$ cat config.mk
export PLATFORM = ihp-sg13g2
export DESIGN_NAME = uart_axis_tx
export DESIGN_NICKNAME = d
export VERILOG_FILES = /design/src/rtl/uart_pkg.sv /design/src/rtl/uart_tx_fifo.sv /design/src/rtl/uart_axis_tx.sv
export SDC_FILE = /design/constraint.sdc
export NUM_CORES = 1
export LEC_CHECK = 0
export BUFFER_PORTS_ARGS = -buffer_cell sg13g2_buf_4
export CORE_UTILIZATION = 40
export CTS_BUF_LIST = sg13g2_buf_2 sg13g2_buf_4 sg13g2_buf_8
export CTS_CLUSTER_DIAMETER = 150
export DETAILED_ROUTE_END_ITERATION = 7
export GPL_TIMING_DRIVEN = 0
export PLACE_DENSITY = 0.56
export SLEW_MARGIN = 0
export SYNTH_ARGS = -nofsm -noshare
export SYNTH_HDL_FRONTEND = slang
export SYNTH_HIERARCHICAL = 1
export SYNTH_SLANG_ARGS = --single-unit
$ cat constraint.sdc
create_clock -name clk -period 1.7 [get_ports clk]
set_input_delay 0.17 -clock clk [delete_from_list [all_inputs] [get_ports clk]]
set_output_delay 0.17 -clock clk [all_outputs]
set_load 0.05 [all_outputs]
$ cat src/rtl/uart_pkg.sv
// Shared state encoding and constants for the AXI-Stream UART transmitter.
package uart_pkg;

    typedef enum logic [2:0] {
        IDLE,
        START,
        DATA,
        PARITY,
        STOP,
        GAP
    } tx_state_t;

    localparam int UART_DATA_BITS       = 8;
    localparam int UART_MIN_CLK_PER_BIT = 2;

endpackage

$ cat src/rtl/uart_tx_fifo.sv
// Synchronous FIFO buffering {tlast, tdata} entries ahead of the UART serialiser.
module uart_tx_fifo #(
    parameter int WIDTH = 9,
    parameter int DEPTH = 4
) (
    input  logic             clk,
    input  logic             rst_n,
    input  logic             push,
    input  logic             pop,
    input  logic [WIDTH-1:0] din,
    output logic [WIDTH-1:0] dout,
    output logic             full,
    output logic             empty
);

    localparam int AW = $clog2(DEPTH);

    logic [WIDTH-1:0] mem [DEPTH];
    logic [AW:0]      wr_ptr;
    logic [AW:0]      rd_ptr;

    // Extra MSB on each pointer distinguishes full from empty when the indices match.
    assign full  = (wr_ptr[AW] != rd_ptr[AW]) && (wr_ptr[AW-1:0] == rd_ptr[AW-1:0]);
    assign empty = (wr_ptr == rd_ptr);
    assign dout  = mem[rd_ptr[AW-1:0]];

    // NOTE: storage is deliberately left unreset; only the pointers define validity.
    always_ff @(posedge clk) begin
        if (push && !full) begin
            mem[wr_ptr[AW-1:0]] <= din;
        end
    end

    // NOTE: sequential state uses non-blocking assignments so every flop samples pre-edge values.
    always_ff @(posedge clk or negedge rst_n) begin
        if (!rst_n) begin
            wr_ptr <= '0;
            rd_ptr <= '0;
        end else begin
            if (push && !full) begin
                wr_ptr <= wr_ptr + 1'b1;
            end
            if (pop && !empty) begin
                rd_ptr <= rd_ptr + 1'b1;
            end
        end
    end

endmodule

$ cat src/rtl/uart_axis_tx.sv
// AXI-Stream to 8N1 UART transmitter with a post-tlast idle gap.
// Define UART_TX_PARITY_EN to add a parity bit and the parity_odd input.
module uart_axis_tx
    import uart_pkg::*;
#(
    parameter int DATA_WIDTH = 8,
    parameter int CLK_BITS   = 9,
    parameter int FIFO_DEPTH = 4,
    parameter int GAP_BITS   = 10
) (
    input  logic                  clk,
    input  logic                  rst_n,
    input  logic [DATA_WIDTH-1:0] s_axis_tdata,
    input  logic                  s_axis_tvalid,
    output logic                  s_axis_tready,
    input  logic                  s_axis_tlast,
    input  logic [CLK_BITS-1:0]   clk_per_bit,
`ifdef UART_TX_PARITY_EN
    input  logic                  parity_odd,
`endif
    output logic                  uart_tx,
    output logic                  busy,
    output logic                  frame_done
);

    localparam int GAP_W = (GAP_BITS < 1) ? 1 : $clog2(GAP_BITS + 1);

    tx_state_t               state;
    logic [DATA_WIDTH:0]     fifo_dout;
    logic                    fifo_full;
    logic                    fifo_empty;
    logic                    fifo_push;
    logic                    start_now;
    logic                    ready_en;
    logic                    bit_end;
    logic [CLK_BITS-1:0]     clk_sel;
    logic [CLK_BITS-1:0]     period;
    logic [CLK_BITS-1:0]     bit_cnt;
    logic [2:0]              data_idx;
    logic [GAP_W-1:0]        gap_cnt;
    logic [DATA_WIDTH-1:0]   shift_reg;
    logic                    tlast_r;
`ifdef UART_TX_PARITY_EN
    logic                    tx_par;
`endif

    // ready_en holds tready low while reset is asserted, since the empty FIFO alone would not.
    assign s_axis_tready = ready_en && !fifo_full;
    assign fifo_push     = s_axis_tvalid && s_axis_tready;
    assign busy          = (state != IDLE) || !fifo_empty;
    assign bit_end       = (bit_cnt == '0);
    assign clk_sel       = (clk_per_bit < CLK_BITS'(UART_MIN_CLK_PER_BIT))
                         ? CLK_BITS'(UART_MIN_CLK_PER_BIT) : clk_per_bit;

    // Frames chain directly out of STOP or GAP so queued bytes leave no idle cycle.
    assign start_now = !fifo_empty &&
                       ((state == IDLE) ||
                        (state == STOP && bit_end && !(tlast_r && GAP_BITS > 0)) ||
                        (state == GAP && bit_end && gap_cnt == '0));

    uart_tx_fifo #(
        .WIDTH (DATA_WIDTH + 1),
        .DEPTH (FIFO_DEPTH)
    ) u_fifo (
        .clk   (clk),
        .rst_n (rst_n),
        .push  (fifo_push),
        .pop   (start_now),
        .din   ({s_axis_tlast, s_axis_tdata}),
        .dout  (fifo_dout),
        .full  (fifo_full),
        .empty (fifo_empty)
    );

    always_ff @(posedge clk or negedge rst_n) begin
        if (!rst_n) begin
            ready_en <= 1'b0;
        end else begin
            ready_en <= 1'b1;
        end
    end

    always_ff @(posedge clk or negedge rst_n) begin
        if (!rst_n) begin
            state      <= IDLE;
            uart_tx    <= 1'b1;
            frame_done <= 1'b0;
            period     <= '0;
            bit_cnt    <= '0;
            data_idx   <= '0;
            gap_cnt    <= '0;
            shift_reg  <= '0;
            tlast_r    <= 1'b0;
`ifdef UART_TX_PARITY_EN
            tx_par     <= 1'b0;
`endif
        end else begin
            // Registered pulse lands on the final cycle of the stop bit.
            frame_done <= (state == STOP) && (bit_cnt == CLK_BITS'(1));

            if (start_now) begin
                state     <= START;
                uart_tx   <= 1'b0;
                shift_reg <= fifo_dout[DATA_WIDTH-1:0];
                tlast_r   <= fifo_dout[DATA_WIDTH];
                period    <= clk_sel;
                bit_cnt   <= clk_sel - CLK_BITS'(1);
`ifdef UART_TX_PARITY_EN
                tx_par    <= ^fifo_dout[DATA_WIDTH-1:0];
`endif
            end else begin
                case (state)
                    IDLE: begin
                        uart_tx <= 1'b1;
                    end
                    START: begin
                        if (bit_end) begin
                            state    <= DATA;
                            uart_tx  <= shift_reg[0];
                            data_idx <= '0;
                            bit_cnt  <= period - CLK_BITS'(1);
                        end else begin
                            bit_cnt <= bit_cnt - CLK_BITS'(1);
                        end
                    end
                    DATA: begin
                        if (bit_end) begin
                            bit_cnt <= period - CLK_BITS'(1);
                            if (data_idx == 3'(UART_DATA_BITS - 1)) begin
`ifdef UART_TX_PARITY_EN
                                state   <= PARITY;
                                uart_tx <= tx_par ^ parity_odd;
`else
                                state   <= STOP;
                                uart_tx <= 1'b1;
`endif
                            end else begin
                                data_idx  <= data_idx + 3'd1;
                                shift_reg <= shift_reg >> 1;
                                uart_tx   <= shift_reg[1];
                            end
                        end else begin
                            bit_cnt <= bit_cnt - CLK_BITS'(1);
                        end
                    end
                    PARITY: begin
                        if (bit_end) begin
                            state   <= STOP;
                            uart_tx <= 1'b1;
                            bit_cnt <= period - CLK_BITS'(1);
                        end else begin
                            bit_cnt <= bit_cnt - CLK_BITS'(1);
                        end
                    end
                    STOP: begin
                        uart_tx <= 1'b1;
                        if (bit_end) begin
                            if (tlast_r && GAP_BITS > 0) begin
                                state   <= GAP;
                                gap_cnt <= GAP_W'(GAP_BITS - 1);
                                bit_cnt <= period - CLK_BITS'(1);
                            end else begin
                                state <= IDLE;
                            end
                        end else begin
                            bit_cnt <= bit_cnt - CLK_BITS'(1);
                        end
                    end
                    GAP: begin
                        uart_tx <= 1'b1;
                        if (bit_end) begin
                            if (gap_cnt == '0) begin
                                state <= IDLE;
                            end else begin
                                gap_cnt <= gap_cnt - GAP_W'(1);
                                bit_cnt <= period - CLK_BITS'(1);
                            end
                        end else begin
                            bit_cnt <= bit_cnt - CLK_BITS'(1);
                        end
                    end
                    default: begin
                        state   <= IDLE;
                        uart_tx <= 1'b1;
                    end
                endcase
            end
        end
    end

endmodule

$ cat ihp-sg13g2_excerpts/config.mk
# Some lines of ihp-sg13g2/config.mk
# A value set with ?= is a default, which the design's own settings replace.
export DONT_USE_CELLS += \
sg13g2_lgcp_1 \
sg13g2_sighold \
sg13g2_slgcp_1 \
sg13g2_dfrbp_2
export CORE_MARGIN ?= 17.5
export PLACE_DENSITY ?= 0.65
export MIN_ROUTING_LAYER    ?= Metal2
export MAX_ROUTING_LAYER    ?= Metal5
$ cat ihp-sg13g2_excerpts/tech.lef
# Some lines of ihp-sg13g2/lef/sg13g2_tech.lef
LAYER Metal1
  TYPE ROUTING ;
  DIRECTION HORIZONTAL ;
  PITCH 0.42 ;
  WIDTH 0.16 ;
END Metal1
LAYER Metal2
  TYPE ROUTING ;
  DIRECTION VERTICAL ;
  PITCH 0.48 ;
  WIDTH 0.20 ;
END Metal2
LAYER Metal3
  TYPE ROUTING ;
  DIRECTION HORIZONTAL ;
  PITCH 0.42 ;
  WIDTH 0.20 ;
END Metal3
LAYER Metal4
  TYPE ROUTING ;
  DIRECTION VERTICAL ;
  PITCH 0.48 ;
  WIDTH 0.20 ;
END Metal4
LAYER Metal5
  TYPE ROUTING ;
  DIRECTION HORIZONTAL ;
  PITCH 0.42 ;
  WIDTH 0.20 ;
END Metal5
# Some lines of ihp-sg13g2/lef/sg13g2_stdcell.lef
SITE CoreSite
  CLASS CORE ;
  SIZE 0.48 BY 3.78 ;
END CoreSite
$ cat ihp-sg13g2_excerpts/setRC.tcl
# Some lines of ihp-sg13g2/setRC.tcl
# kohm/um and pF/um, for estimates until the routed wires are extracted.
set_layer_rc -layer Metal2 -resistance 2.53519E-03 -capacitance 1.69121E-04
set_layer_rc -layer Metal3 -resistance 1.54329E-03 -capacitance 1.82832E-04
set_layer_rc -layer Metal4 -resistance 6.31424E-04 -capacitance 1.66454E-04
set_layer_rc -layer Metal5 -resistance 6.84051E-04 -capacitance 8.57431E-05
set_wire_rc -signal -resistance 2.07259E-03 -capacitance 1.73072E-04
set_wire_rc -clock -resistance 2.48603E-03 -capacitance 1.44812E-04
$ cat ihp-sg13g2_excerpts/cells.lib
/* An excerpt, not the whole library; the values are those that the flow read. It holds, for a
   selection of cell families, the type with the most total area after synthesis of run 1. It also
   covers part of the worst setup path after synthesis of run 1. Delay tables are given for some
   arcs of that path. Everything else is left out. */
/* ihp-sg13g2/lib/sg13g2_stdcell_typ_1p20V_25C.lib */
library (sg13g2_stdcell_typ_1p20V_25C) {
  delay_model : table_lookup;
  capacitive_load_unit (1,pf);
  leakage_power_unit : "1pW";
  time_unit : "1ns";
  voltage_unit : "1V";
  nom_temperature : 25;
  nom_voltage : 1.2;
  operating_conditions (sg13g2_stdcell_typ_1p20V_25C) {
    process : 1;
    temperature : 25;
    voltage : 1.2;
  }
  lu_table_template (TIMING_DELAY_7x7ds1) {
    variable_1 : input_net_transition;
    variable_2 : total_output_net_capacitance;
  }
  cell (sg13g2_and2_1) {
    area : 9.072;
    pin (X) {
      direction : "output";
      function : "(A*B)";
      timing () {
        related_pin : "B";
        timing_sense : positive_unate;
        timing_type : combinational;
        cell_rise (TIMING_DELAY_7x7ds1) {
          index_1 ("0.0186, 0.0966, 0.174, 0.3294, 0.6408, 1.263, 2.5074");
          index_2 ("0.001, 0.0234, 0.039, 0.0648, 0.108, 0.18, 0.3");
          values ( \
            "0.0708644, 0.139707, 0.183297, 0.254913, 0.374553, 0.573992, 0.906072", \
            "0.101782, 0.171414, 0.21506, 0.286705, 0.406499, 0.60576, 0.938076", \
            "0.12286, 0.19369, 0.237393, 0.309169, 0.428788, 0.628273, 0.960245", \
            "0.153264, 0.226618, 0.270243, 0.341977, 0.461873, 0.661303, 0.993491", \
            "0.194895, 0.275986, 0.319144, 0.390797, 0.510158, 0.709518, 1.04161", \
            "0.249501, 0.343695, 0.388548, 0.460117, 0.57928, 0.778562, 1.11102", \
            "0.321032, 0.436225, 0.485923, 0.559083, 0.679413, 0.879465, 1.2122" \
          );
        }
      }
    }
    pin (A) {
      direction : "input";
      capacitance : 0.00254256;
    }
    pin (B) {
      direction : "input";
      capacitance : 0.00253612;
    }
  }
  cell (sg13g2_dfrbpq_1) {
    area : 48.9888;
    cell_leakage_power : 510.516;
    pin (Q) {
      direction : "output";
      function : "IQ";
      timing () {
        related_pin : "CLK";
        timing_sense : non_unate;
        timing_type : rising_edge;
        cell_fall (TIMING_DELAY_7x7ds1) {
          index_1 ("0.0186, 0.0966, 0.174, 0.3294, 0.6408, 1.263, 2.5074");
          index_2 ("0.001, 0.0234, 0.039, 0.0648, 0.108, 0.18, 0.3");
          values ( \
            "0.154285, 0.209118, 0.243731, 0.300859, 0.396453, 0.555453, 0.820278", \
            "0.191894, 0.246853, 0.281603, 0.338701, 0.434144, 0.593605, 0.857955", \
            "0.217177, 0.272107, 0.306819, 0.363899, 0.459339, 0.618299, 0.883161", \
            "0.253708, 0.308658, 0.343414, 0.400468, 0.495945, 0.654813, 0.919667", \
            "0.304544, 0.359502, 0.394272, 0.451322, 0.546755, 0.705678, 0.97054", \
            "0.373717, 0.428682, 0.463415, 0.520528, 0.615938, 0.774976, 1.03977", \
            "0.460282, 0.51517, 0.549932, 0.607023, 0.702482, 0.861511, 1.12629" \
          );
        }
      }
    }
    pin (CLK) {
      direction : "input";
      capacitance : 0.00276968;
    }
    pin (D) {
      direction : "input";
      capacitance : 0.00141962;
    }
    pin (RESET_B) {
      direction : "input";
      capacitance : 0.00508666;
    }
    ff (IQ,IQN) {
      clear : "RESET_B'";
      clocked_on : "CLK";
      next_state : "D";
    }
  }
  cell (sg13g2_mux2_1) {
    area : 18.144;
    cell_leakage_power : 246.339;
    pin (X) {
      direction : "output";
      function : "(!S*A0)+(S*A1)";
    }
    pin (A0) {
      direction : "input";
      capacitance : 0.00278055;
    }
    pin (A1) {
      direction : "input";
      capacitance : 0.00288461;
    }
    pin (S) {
      direction : "input";
      capacitance : 0.00505031;
    }
  }
  cell (sg13g2_nand3_1) {
    area : 9.072;
    pin (Y) {
      direction : "output";
      function : "!(A*B*C)";
      timing () {
        related_pin : "B";
        timing_sense : negative_unate;
        timing_type : combinational;
        cell_rise (TIMING_DELAY_7x7ds1) {
          index_1 ("0.0186, 0.0966, 0.174, 0.3294, 0.6408, 1.263, 2.5074");
          index_2 ("0.001, 0.0234, 0.039, 0.0648, 0.108, 0.18, 0.3");
          values ( \
            "0.0295372, 0.0930953, 0.136422, 0.208544, 0.327595, 0.527243, 0.85908", \
            "0.057047, 0.136423, 0.18092, 0.252667, 0.372284, 0.571684, 0.903882", \
            "0.0721303, 0.171405, 0.220565, 0.294749, 0.414805, 0.614123, 0.946171", \
            "0.0919035, 0.226326, 0.287454, 0.373062, 0.500542, 0.702267, 1.03455", \
            "0.116275, 0.306293, 0.388494, 0.499949, 0.652717, 0.873069, 1.21365", \
            "0.142293, 0.409546, 0.527117, 0.676919, 0.880621, 1.15463, 1.53984", \
            "0.164137, 0.535143, 0.703779, 0.922972, 1.20536, 1.57533, 2.06682" \
          );
        }
      }
    }
    pin (A) {
      direction : "input";
      capacitance : 0.00287977;
    }
    pin (B) {
      direction : "input";
      capacitance : 0.00300949;
    }
    pin (C) {
      direction : "input";
      capacitance : 0.00297917;
    }
  }
  cell (sg13g2_o21ai_1) {
    area : 9.072;
    cell_leakage_power : 126.64;
    pin (Y) {
      direction : "output";
      function : "!((A1+A2)*B1)";
    }
    pin (A1) {
      direction : "input";
      capacitance : 0.00337155;
    }
    pin (A2) {
      direction : "input";
      capacitance : 0.0033406;
    }
    pin (B1) {
      direction : "input";
      capacitance : 0.00320963;
    }
  }
  cell (sg13g2_xnor2_1) {
    area : 14.5152;
    cell_leakage_power : 194.767;
    pin (Y) {
      direction : "output";
      function : "!(A^B)";
    }
    pin (A) {
      direction : "input";
      capacitance : 0.00562179;
    }
    pin (B) {
      direction : "input";
      capacitance : 0.00508831;
    }
  }
}
# Use of the excerpt's cells after synthesis of run 1
# cell n total_area_um2
set synth_cells_by_type {}
lappend synth_cells_by_type {dfrbpq_1 82 4017.1}
lappend synth_cells_by_type {mux2_1 68 1233.8}
lappend synth_cells_by_type {o21ai_1 26 235.9}
lappend synth_cells_by_type {xnor2_1 11 159.7}
lappend synth_cells_by_type {nand3_1 16 145.2}
lappend synth_cells_by_type {and2_1 6 54.4}
lappend synth_cells_by_type {{types not in the excerpt (29)} 188 2142.4}
lappend synth_cells_by_type {{all cells} 397 7988.4}

# Worst setup path after synthesis of run 1, arc by arc
# OpenSTA, ideal clock, no wires.
dict set report synth_path_start {
  path_type {reg2reg}
  launch_clk_at_ns 0.0000
}
# cell arc edges input_transition_ns fanout load_pF cell_delay_ns
set synth_arcs {}
lappend synth_arcs {dfrbpq_1 CLK->Q rise->fall 0.0000 1 0.0084 0.1635}
lappend synth_arcs {buf_8 A->X fall->fall 0.0358 7 0.0300 0.0815}
lappend synth_arcs {xnor2_1 A->Y fall->fall 0.0273 2 0.0058 0.0959}
lappend synth_arcs {nand3_1 B->Y fall->rise 0.0557 4 0.0117 0.0765}
lappend synth_arcs {inv_1 A->Y rise->fall 0.0730 1 0.0028 0.0395}
lappend synth_arcs {nor2b_1 A->Y fall->rise 0.0259 2 0.0526 0.3398}
lappend synth_arcs {and2_1 B->X rise->rise 0.4423 6 0.0174 0.2240}
lappend synth_arcs {nand3_1 C->Y rise->fall 0.0885 1 0.0028 0.0915}
lappend synth_arcs {a21oi_1 B1->Y fall->rise 0.0599 1 0.0023 0.0666}
lappend synth_arcs {buf_1 A->X rise->rise 0.0532 9 0.0459 0.1931}
lappend synth_arcs {mux2_1 S->X rise->fall 0.1944 1 0.0014 0.1985}
dict set report synth_capture {
  t_arrival_ns 1.5704
  t_required_ns 1.5784
  setup_slack_ns 0.0080
}

==> results of run 1 <==
## worst max path at each step
stage,from,to,depth (start not counted)
finish,bit_cnt[1],u_fifo/rd_ptr[2],11
floorplan,u_fifo/rd_ptr[0],u_fifo/mem[2][0],10
detailed placement,bit_cnt[4],shift_reg[5],11
global placement,u_fifo/rd_ptr[0],u_fifo/mem[2][1],10
global route,bit_cnt[1],u_fifo/rd_ptr[2],11
CTS,u_fifo/rd_ptr[0],u_fifo/mem[3][4],10
## synthesized netlist by cell type (2+ instances only)
cell type  count
buf_1          8
nand4_1        6
nor4_1         7
nor4_2         2
nand2_1       17
and3_1         2
xor2_1         5
and2_1         6
nor2_1        16
or4_1          2
a21oi_1       15
or2_1          6
nor2b_1        7
inv_1         18
or3_1          3
a21o_1        10
a221oi_1       3
a22oi_1       11
nand2b_1       6
buf_2          3
nand3b_1       2
mux4_1         9
dfrbpq_1      82
o21ai_1       26
nor3_1        16
mux2_1        68
and4_1         3
buf_8          5
nand3_1       16
xnor2_1       11
tiehi          2
## critical path, cell delays in order, from the launching register on
cell and delay [ps]:
dfrbpq_1 200, nor4_2 190, and3_1 170, buf_8 80
buf_4 100, a21o_2 130, nand2_2 80, inv_2 60
buf_8 70, buf_4 120, nand4_1 150, xnor2_1 130
## power by group through the flow
stage          clock network [uW]  registers (uW)  logic [uW]
6_report                     1300            4150        2090
5_1_grt                      1410            4230        2300
4_1_cts                      1320            4140        2070
3_5_place_dp                    0            4160        2030
3_3_place_gp                    0            4130        1950
2_1_floorplan                   0            4030        1610
## layout make-up
class                   count  area share (%)
multi-input cells         278            38.6
plain buffers              17            2.65
clock buffers              17            4.27
inverters                  18            1.08
clock inverters            14           0.811
flip-flops and latches     82            42.8
tie cells                  37            2.86
repair buffers             55            6.89
## through the flow
stage	TNS (ps)	setup slack, ps	instance area (sq um)	cells
6_report	0	102	9400	518
5_1_grt	0	21.2	9400	518
4_1_cts	0	1.51	9320	518
3_5_place_dp	-7040	-482	8780	482
3_3_place_gp	0	90.6	8590	456
2_1_floorplan	0	8.01	8240	432
## per-layer routing
layer / track usage, % / up-vias
Metal3: 10.2 / 36
Metal1: - / 1718
Metal4: 0 / 0
Metal5: 0 / -
Metal2: 16.5 / 1495
## timing repair
item / 4_1_cts / 5_1_grt
setup endpoints to repair: 36 / 45
resized for setup: 9 / 20
setup buffers: 5 / 0
pin swaps: 4 / 5
## cell families (layout without fill, tap and decap cells)
logic type	Yosys count	after routing	share of synthesized area, %
AND/OR/NAND/NOR	119	119	14.1
flip-flops	82	82	50.3
multiplexers	77	77	19.7
AO/OA/AOI/OAI	66	66	8.47
buffers and inverters	35	121	4.34
XOR/XNOR	16	16	2.91
other	2	37	0.182
==> results.json, run 1 <==
{
  "cts_tree": "done",
  "drv_fanout": 1,
  "grt_pass1_vias": 3473,
  "endpoint_kind": "flop",
  "fmax_ghz": 0.626,
  "wirelength_mm": 14.3,
  "area_growth_pct": 17.6,
  "p_int_uw": 5710,
  "cts_sinks": 82,
  "nFillCells": 1141,
  "clk_pin_slew_ps": 30,
  "synthCells": 397,
  "multi_input_area_sq_um": 3630,
  "final_common_cell": "dfrbpq_1",
  "gp_congestion": 0.455,
  "power_density_nw_per_um2": 802,
  "switching_share_pct": 24.2,
  "min_period_ps": 1600,
  "hold_viol": 0,
  "violations": "max-fanout violations",
  "ys_ff_latch": 82,
  "io_pins": 25,
  "p_sw_uw": 1820,
  "netlist_area_sq_um": 7990,
  "hold_path.class": "in2reg",
  "wl_per_cell_um": 27.5,
  "ys_types": 35,
  "synthTopCellsByArea": "dfrbpq_1 (50%), mux2_1 (15%), mux4_1 (4.3%)",
  "yosys.area.top_type": "dfrbpq_1",
  "crit_fanout": 8,
  "min-delay-start": "clk_per_bit[4]",
  "largest_reg_flops": 36,
  "clkPwrFrac_pct": 17.2,
  "p_leak_uw": 0.697,
  "rr_startpoint": "bit_cnt[1]",
  "outcome": "complete, but fails checks",
  "grt.overflow.total": 0,
  "cts.path.max_buffers": 2,
  "critPathKind": "reg2reg",
  "grt_pass1_wl_mm": 22.8,
  "final_layout_size_suffix_gt1_share_pct": 14.5,
  "hold_depth": 2,
  "die_h_um": 176,
  "setup_violations": 0,
  "clk_latency_ps": 230,
  "cap_violations": 0,
  "core-area_sq_um": 19700,
  "grt_max_degree": 17,
  "route.top_layer_used": "Metal4",
  "cts_hold_buf": 0,
  "numCtsBuffers": 17,
  "seq_area_sq_um": 4030,
  "hold_slack_ps": 143,
  "fin_util_pct": 47.8,
  "num-nets-final": 527,
  "p_total_uw": 7530,
  "final.period_utilization_pct": 94.0,
  "grt_usage_pct": 6.52,
  "hold_end": "period[4]",
  "reg2regPathDepth": 11,
  "rsz0062_at_grt": "no",
  "fp-row-count": 37,
  "metal2_length_mm": 8.02,
  "synth-seq-area-share_pct": 50.3,
  "ant_nets": 0,
  "syn_area_per_cell_sq_um": 20.1,
  "die_area_sq_um": 31100,
  "yosysTopAreaCellShare_pct": 50.3,
  "clock_skew_ps": 4.08,
  "htree_num_levels": 4,
  "clockRootBuffer": "buf_8",
  "antenna_found_initial": 0,
  "ir_drop_mv": 9.76,
  "final_cell_mix": "dfrbpq_1 (77), mux2_1 (68), tiehi (37)",
  "cp.required_ps": 1810,
  "arrival_ps": 1700,
  "portBuffers": 24,
  "routed-wl-metal4_um": 134,
  "yosysWarnings": 4,
  "r2r-end": "u_fifo/rd_ptr[2]",
  "drt_iter0_markers": 125,
  "ys.flop_type": "dfrbpq_1",
  "diodes": 0,
  "metal3_length_mm": 6.10,
  "cp-start-kind": "flop",
  "vias_per_cell": 6.27,
  "p_comb_share_pct": 27.7,
  "start_util_pct": 40.6,
  "drc": 0,
  "r2r_setup_slack_ps": 100,
  "hpwl_mm": 10.7,
  "max_slew_margin_pct": 85.7,
  "worstMarginPinSlew_ps": 359,
  "drt-pass1-iter-count": 4,
  "nWellTaps": 0,
  "seqPwrFrac_pct": 55.1,
  "maxSlewViolCount": 0,
  "dieWidth_um": 176,
  "vias": 3249
}
(Power assumes the default switching activity.)
==> inputs of run 2 (changes only) <==
--- a/config.mk
+++ b/config.mk
@@ -8,10 +8,11 @@
 export BUFFER_PORTS_ARGS = -buffer_cell sg13g2_buf_4
 export CORE_UTILIZATION = 40
 export CTS_BUF_LIST = sg13g2_buf_2 sg13g2_buf_4 sg13g2_buf_8
-export CTS_CLUSTER_DIAMETER = 150
+export CTS_CLUSTER_DIAMETER = 40
 export DETAILED_ROUTE_END_ITERATION = 7
 export GPL_TIMING_DRIVEN = 0
 export PLACE_DENSITY = 0.56
+export SETUP_SLACK_MARGIN = 0.2
 export SLEW_MARGIN = 0
 export SYNTH_ARGS = -nofsm -noshare
 export SYNTH_HDL_FRONTEND = slang
==> results.json, run 2 (synthesis gave the netlist of run 1 again) <==
{
  "rsz0062_at_grt": "yes",
  "violations": "max-fanout violations",
  "cts_hold_buf": 0,
  "die_h_um": 176,
  "largest_reg_flops": 36,
  "ant_nets": 0,
  "rr_startpoint": "bit_cnt[1]",
  "hold_viol": 0,
  "max_slew_margin_pct": 84.4,
  "portBuffers": 24,
  "finish.instance_area_sq_um": 9720,
  "hold_path.class": "in2reg",
  "grt_pass1_wl_mm": 23.4,
  "grt_pass1_vias": 3527,
  "area_growth_pct": 21.7,
  "cp_slowest_stage_delay_ps": 200,
  "fin_util_pct": 49.4,
  "crit_chain": "nor4_2 > and3_1 > buf_8 > buf_16 > a21o_2 > nand2_2 > buf_8 > buf_16 > buf_16 > buf_16 > a221oi_1",
  "worstMarginPinSlew_ps": 391,
  "seqPwrFrac_pct": 54.1,
  "hpwl_mm": 10.8,
  "power_density_nw_per_um2": 787,
  "grt_max_degree": 17,
  "fmax_ghz": 0.675,
  "core-area_sq_um": 19700,
  "p_leak_uw": 0.685,
  "arrival_ps": 1560,
  "clock_skew_ps": 6.26,
  "final.period_utilization_pct": 87.2,
  "hold_slack_ps": 144,
  "cap_violations": 0,
  "start_util_pct": 40.6,
  "vias_per_cell": 6.22,
  "final_layout_size_suffix_gt1_share_pct": 16.2,
  "place_area_sq_um": 8790,
  "min_period_ps": 1480,
  "fp-row-count": 37,
  "drt_iter0_markers": 197,
  "final_common_cell": "dfrbpq_1",
  "cts.path.max_buffers": 2,
  "crit_path_frequent_cell": "buf_16",
  "critPathLaunch": "bit_cnt[1]",
  "cts_sinks": 82,
  "metal2_length_mm": 8.35,
  "grt_usage_pct": 6.65,
  "cp-endpoint": "shift_reg[2]",
  "cp_slowest_cell": "dfrbpq_2",
  "crit_fanout": 8,
  "routed-wl-metal4_um": 255,
  "path_depth": 11,
  "numCtsBuffers": 17,
  "metal3_length_mm": 6.17,
  "grt.overflow.total": 0,
  "final_cell_mix": "dfrbpq_1 (74), mux2_1 (68), buf_1 (41)",
  "clkPwrFrac_pct": 17.0,
  "outcome": "complete, but fails checks",
  "r2r_setup_slack_ps": 220,
  "die_area_sq_um": 31100,
  "hold_depth": 2,
  "setup_violations": 0,
  "clockRootBuffer": "buf_8",
  "switching_share_pct": 24.2,
  "wl_per_cell_um": 27.5,
  "p_sw_uw": 1850,
  "maxSlewViolCount": 0,
  "nWellTaps": 0,
  "cp.required_ps": 1780,
  "p_comb_share_pct": 28.9,
  "p_int_uw": 5800,
  "vias": 3340,
  "drt-pass1-iter-count": 4,
  "htree_num_levels": 4,
  "reg2regPathDepth": 11,
  "endpoint_kind": "flop",
  "diodes": 0,
  "route.top_layer_used": "Metal4",
  "antenna_found_initial": 0,
  "ir_drop_mv": 6.02,
  "critPathTopFamily": "buffers and inverters",
  "gp_congestion": 0.459,
  "cp_num_buf_inv": 6,
  "drv_fanout": 1,
  "clk_pin_slew_ps": 30,
  "tns_ps": 0,
  "critPathKind": "reg2reg",
  "wirelength_mm": 14.8,
  "r2r-end": "shift_reg[2]",
  "cts_tree": "done",
  "dieWidth_um": 176,
  "num-nets-final": 546,
  "clk_latency_ps": 230,
  "cp-start-kind": "flop",
  "drc": 0,
  "io_pins": 25
}
-- run 2: worst register-to-register path: stages (launching register included) --
cell and delay, ps:
dfrbpq_2 200, nor4_2 180, and3_1 170, buf_8 80, buf_16 60, a21o_2 110, nand2_2 80, buf_8 100
buf_16 70, buf_16 70, buf_16 80, a221oi_1 140
-- run 2: repair_timing --
item	4_1_cts	5_1_grt
setup buffers	6	18
pin swaps	7	10
endpoints found under the setup margin	68	51
resized for setup	31	20
-- run 2: worst min path at each step --
stage                     start          endpoint  slack (ps)
2_1_floorplan             rst_n        bit_cnt[0]         270
3_3_place_gp   u_fifo/wr_ptr[2]  u_fifo/wr_ptr[2]         300
3_5_place_dp        data_idx[2]       data_idx[2]         310
4_1_cts         s_axis_tdata[1]  u_fifo/mem[3][1]         130
5_1_grt         s_axis_tdata[1]  u_fifo/mem[2][1]         110
6_report        s_axis_tdata[1]  u_fifo/mem[2][1]         140
-- run 2: power groups by stage --
stage          clock network (uW)  registers (uW)  logic [uW]
2_1_floorplan                   0            4030        1610
3_3_place_gp                    0            4140        1940
3_5_place_dp                    0            4160        2030
4_1_cts                      1330            4140        2120
5_1_grt                      1410            4220        2430
6_report                     1300            4140        2210
-- run 2: through the flow --
stage / setup WS (ps) / cells / total power [uW]
after global routing: 136 / 537 / 8070
after global placement: 129 / 456 / 6080
after floorplan: 251 / 432 / 5640
final: 218 / 537 / 7650
after detailed placement: -511 / 482 / 6190
after CTS: 173 / 519 / 7600
-- run 2: routing by layer --
metal	track usage, %	vias to the layer above
Metal4	0.0146	0
Metal5	0	-
Metal3	9.88	44
Metal1	-	1755
Metal2	17.5	1541
-- run 2: area by class of cell --
class	instances	area (sq um)
Buffer	17	250
Clock buffer	17	401
Clock inverter	14	76.2
Fill cell	1121	9950
Inverter	18	102
Multi-Input combinational cell	278	3630
Sequential cell	82	4030
Tie cell	37	269
Timing Repair Buffer	74	960
==> inputs of run 3 (changes only) <==
--- a/config.mk
+++ b/config.mk
@@ -5,13 +5,13 @@
 export SDC_FILE = /design/constraint.sdc
 export NUM_CORES = 1
 export LEC_CHECK = 0
-export BUFFER_PORTS_ARGS = -buffer_cell sg13g2_buf_4
 export CORE_UTILIZATION = 40
 export CTS_BUF_LIST = sg13g2_buf_2 sg13g2_buf_4 sg13g2_buf_8
 export CTS_CLUSTER_DIAMETER = 40
 export DETAILED_ROUTE_END_ITERATION = 7
+export DONT_BUFFER_PORTS = 1
 export GPL_TIMING_DRIVEN = 0
-export PLACE_DENSITY = 0.56
+export PLACE_DENSITY = 0.55
 export SETUP_SLACK_MARGIN = 0.2
 export SLEW_MARGIN = 0
 export SYNTH_ARGS = -nofsm -noshare
==> results.json, run 3 (synthesis gave the netlist of run 1 again) <==
{
  "grt_pass1_wl_mm": 21.9,
  "final_layout_size_suffix_gt1_share_pct": 15.2,
  "violations": "max-fanout violations",
  "start_util_pct": 40.6,
  "grt_pass1_vias": 3372,
  "cp.required_ps": 1810,
  "ir_drop_mv": 10.7,
  "largest_reg_flops": 36,
  "antenna_found_initial": 0,
  "cp_slowest_cell": "nor2b_2",
  "final.period_utilization_pct": 90.2,
  "drt_iter0_markers": 131,
  "clock_skew_ps": 6.87,
  "cts_sinks": 82,
  "numCtsBuffers": 17,
  "cts.path.max_buffers": 2,
  "crit_path_frequent_cell": "buf_8",
  "cts_tree": "done",
  "wl_per_cell_um": 26.9,
  "gp_congestion": 0.454,
  "fp-row-count": 37,
  "worstMarginPinSlew_ps": 351,
  "drc": 0,
  "nWellTaps": 0,
  "min_period_ps": 1530,
  "portBuffers": 0,
  "grt_max_degree": 47,
  "hold_slack_ps": 37.9,
  "htree_num_levels": 4,
  "ant_nets": 0,
  "drt-pass1-iter-count": 4,
  "area_growth_pct": 21.4,
  "final_cell_mix": "dfrbpq_1 (70), mux2_1 (68), buf_1 (46)",
  "maxSlewViolCount": 0,
  "diodes": 0,
  "wirelength_mm": 14.2,
  "metal3_length_mm": 6.12,
  "cp_slowest_stage_delay_ps": 200,
  "die_area_sq_um": 31100,
  "crit_chain": "buf_8 > xnor2_1 > nand3_1 > inv_1 > nor2b_2 > and2_2 > buf_1 > and4_1 > buf_8 > buf_2 > mux2_1",
  "cp_num_buf_inv": 5,
  "arrival_ps": 1640,
  "rsz0062_at_grt": "yes",
  "clk_latency_ps": 230,
  "routed-wl-metal4_um": 148,
  "p_leak_uw": 0.693,
  "hold_viol": 0,
  "vias": 3300,
  "grt.overflow.total": 0,
  "tns_ps": 0,
  "max_slew_margin_pct": 86.0,
  "core-area_sq_um": 19700,
  "grt_usage_pct": 6.22,
  "clockRootBuffer": "buf_8",
  "crit_fanout": 4,
  "fmax_ghz": 0.652,
  "cap_violations": 0,
  "critPathTopFamily": "simple AND/OR/NAND/NOR gates",
  "io_pins": 25,
  "critPathKind": "reg2reg",
  "drv_fanout": 1,
  "route.top_layer_used": "Metal4",
  "hpwl_mm": 9.76,
  "clk_pin_slew_ps": 30,
  "p_total_uw": 7730,
  "outcome": "complete, but fails checks",
  "setup_violations": 0,
  "cts_hold_buf": 0,
  "num-nets-final": 535,
  "place_area_sq_um": 8380,
  "vias_per_cell": 6.27,
  "power_density_nw_per_um2": 797,
  "finish.instance_area_sq_um": 9700,
  "final_common_cell": "dfrbpq_1",
  "hold_path.class": "in2async",
  "cp-start-kind": "flop",
  "metal2_length_mm": 7.90,
  "endpoint_kind": "flop",
  "dieWidth_um": 176,
  "die_h_um": 176
}
==> run 3: cell types whose count changed in the layout (fill, tap and decap cells not counted), sizes merged <==
cell and delta:
buf -11
==> run 3: where the power goes <==
group | total, uW | switching (uW) | internal (uW)
sequential | 4140 | 372 | 3770
combinational | 2300 | 928 | 1370
clock | 1290 | 539 | 753
==> run 3: repair_timing <==
action / in CTS / in global routing
endpoints found under the setup margin: 73 / 64
pin swaps: 11 / 12
resized for setup: 45 / 33
setup buffers: 12 / 33
==> run 3: worst paths after layout <==
kind	cells after the start	endpoint	slack, ps	start
setup / recovery	11	u_fifo/mem[1][3]	170	u_fifo/rd_ptr[0]
hold / removal	0	ready_en	40	rst_n
setup reg to reg	11	u_fifo/mem[1][3]	170	u_fifo/rd_ptr[0]
hold reg to reg	1	u_fifo/wr_ptr[2]	290	u_fifo/wr_ptr[2]
max in group asynchronous	0	gap_cnt[3]	1600	rst_n
min in group clk	1	u_fifo/mem[1][2]	70	s_axis_tdata[2]
==> run 3: area by class of cell <==
type | instances | area (sq um)
timing repair buffer | 63 | 885
fill | 1098 | 9970
clock inverter | 14 | 76.2
multi-input combinational | 278 | 3660
inverter | 18 | 102
tie | 37 | 269
buffer | 17 | 269
clock buffer | 17 | 401
sequential | 82 | 4040
==> run 3: per-layer routing <==
metal	GRT usage (%)	vias to the layer above
Metal4	0	0
Metal2	15.6	1539
Metal1	-	1726
Metal5	0	-
Metal3	9.85	35
==> run 3: per-stage QoR <==
step / util (%) / setup WS [ps] / cells
final: 49.3 / 167 / 526
after global routing: 49.3 / 83.5 / 526
after CTS: 46.7 / 181 / 493
after detailed placement: 42.6 / -485 / 450
after global placement: 41.9 / 77.2 / 432
after floorplan: - / 251 / 432
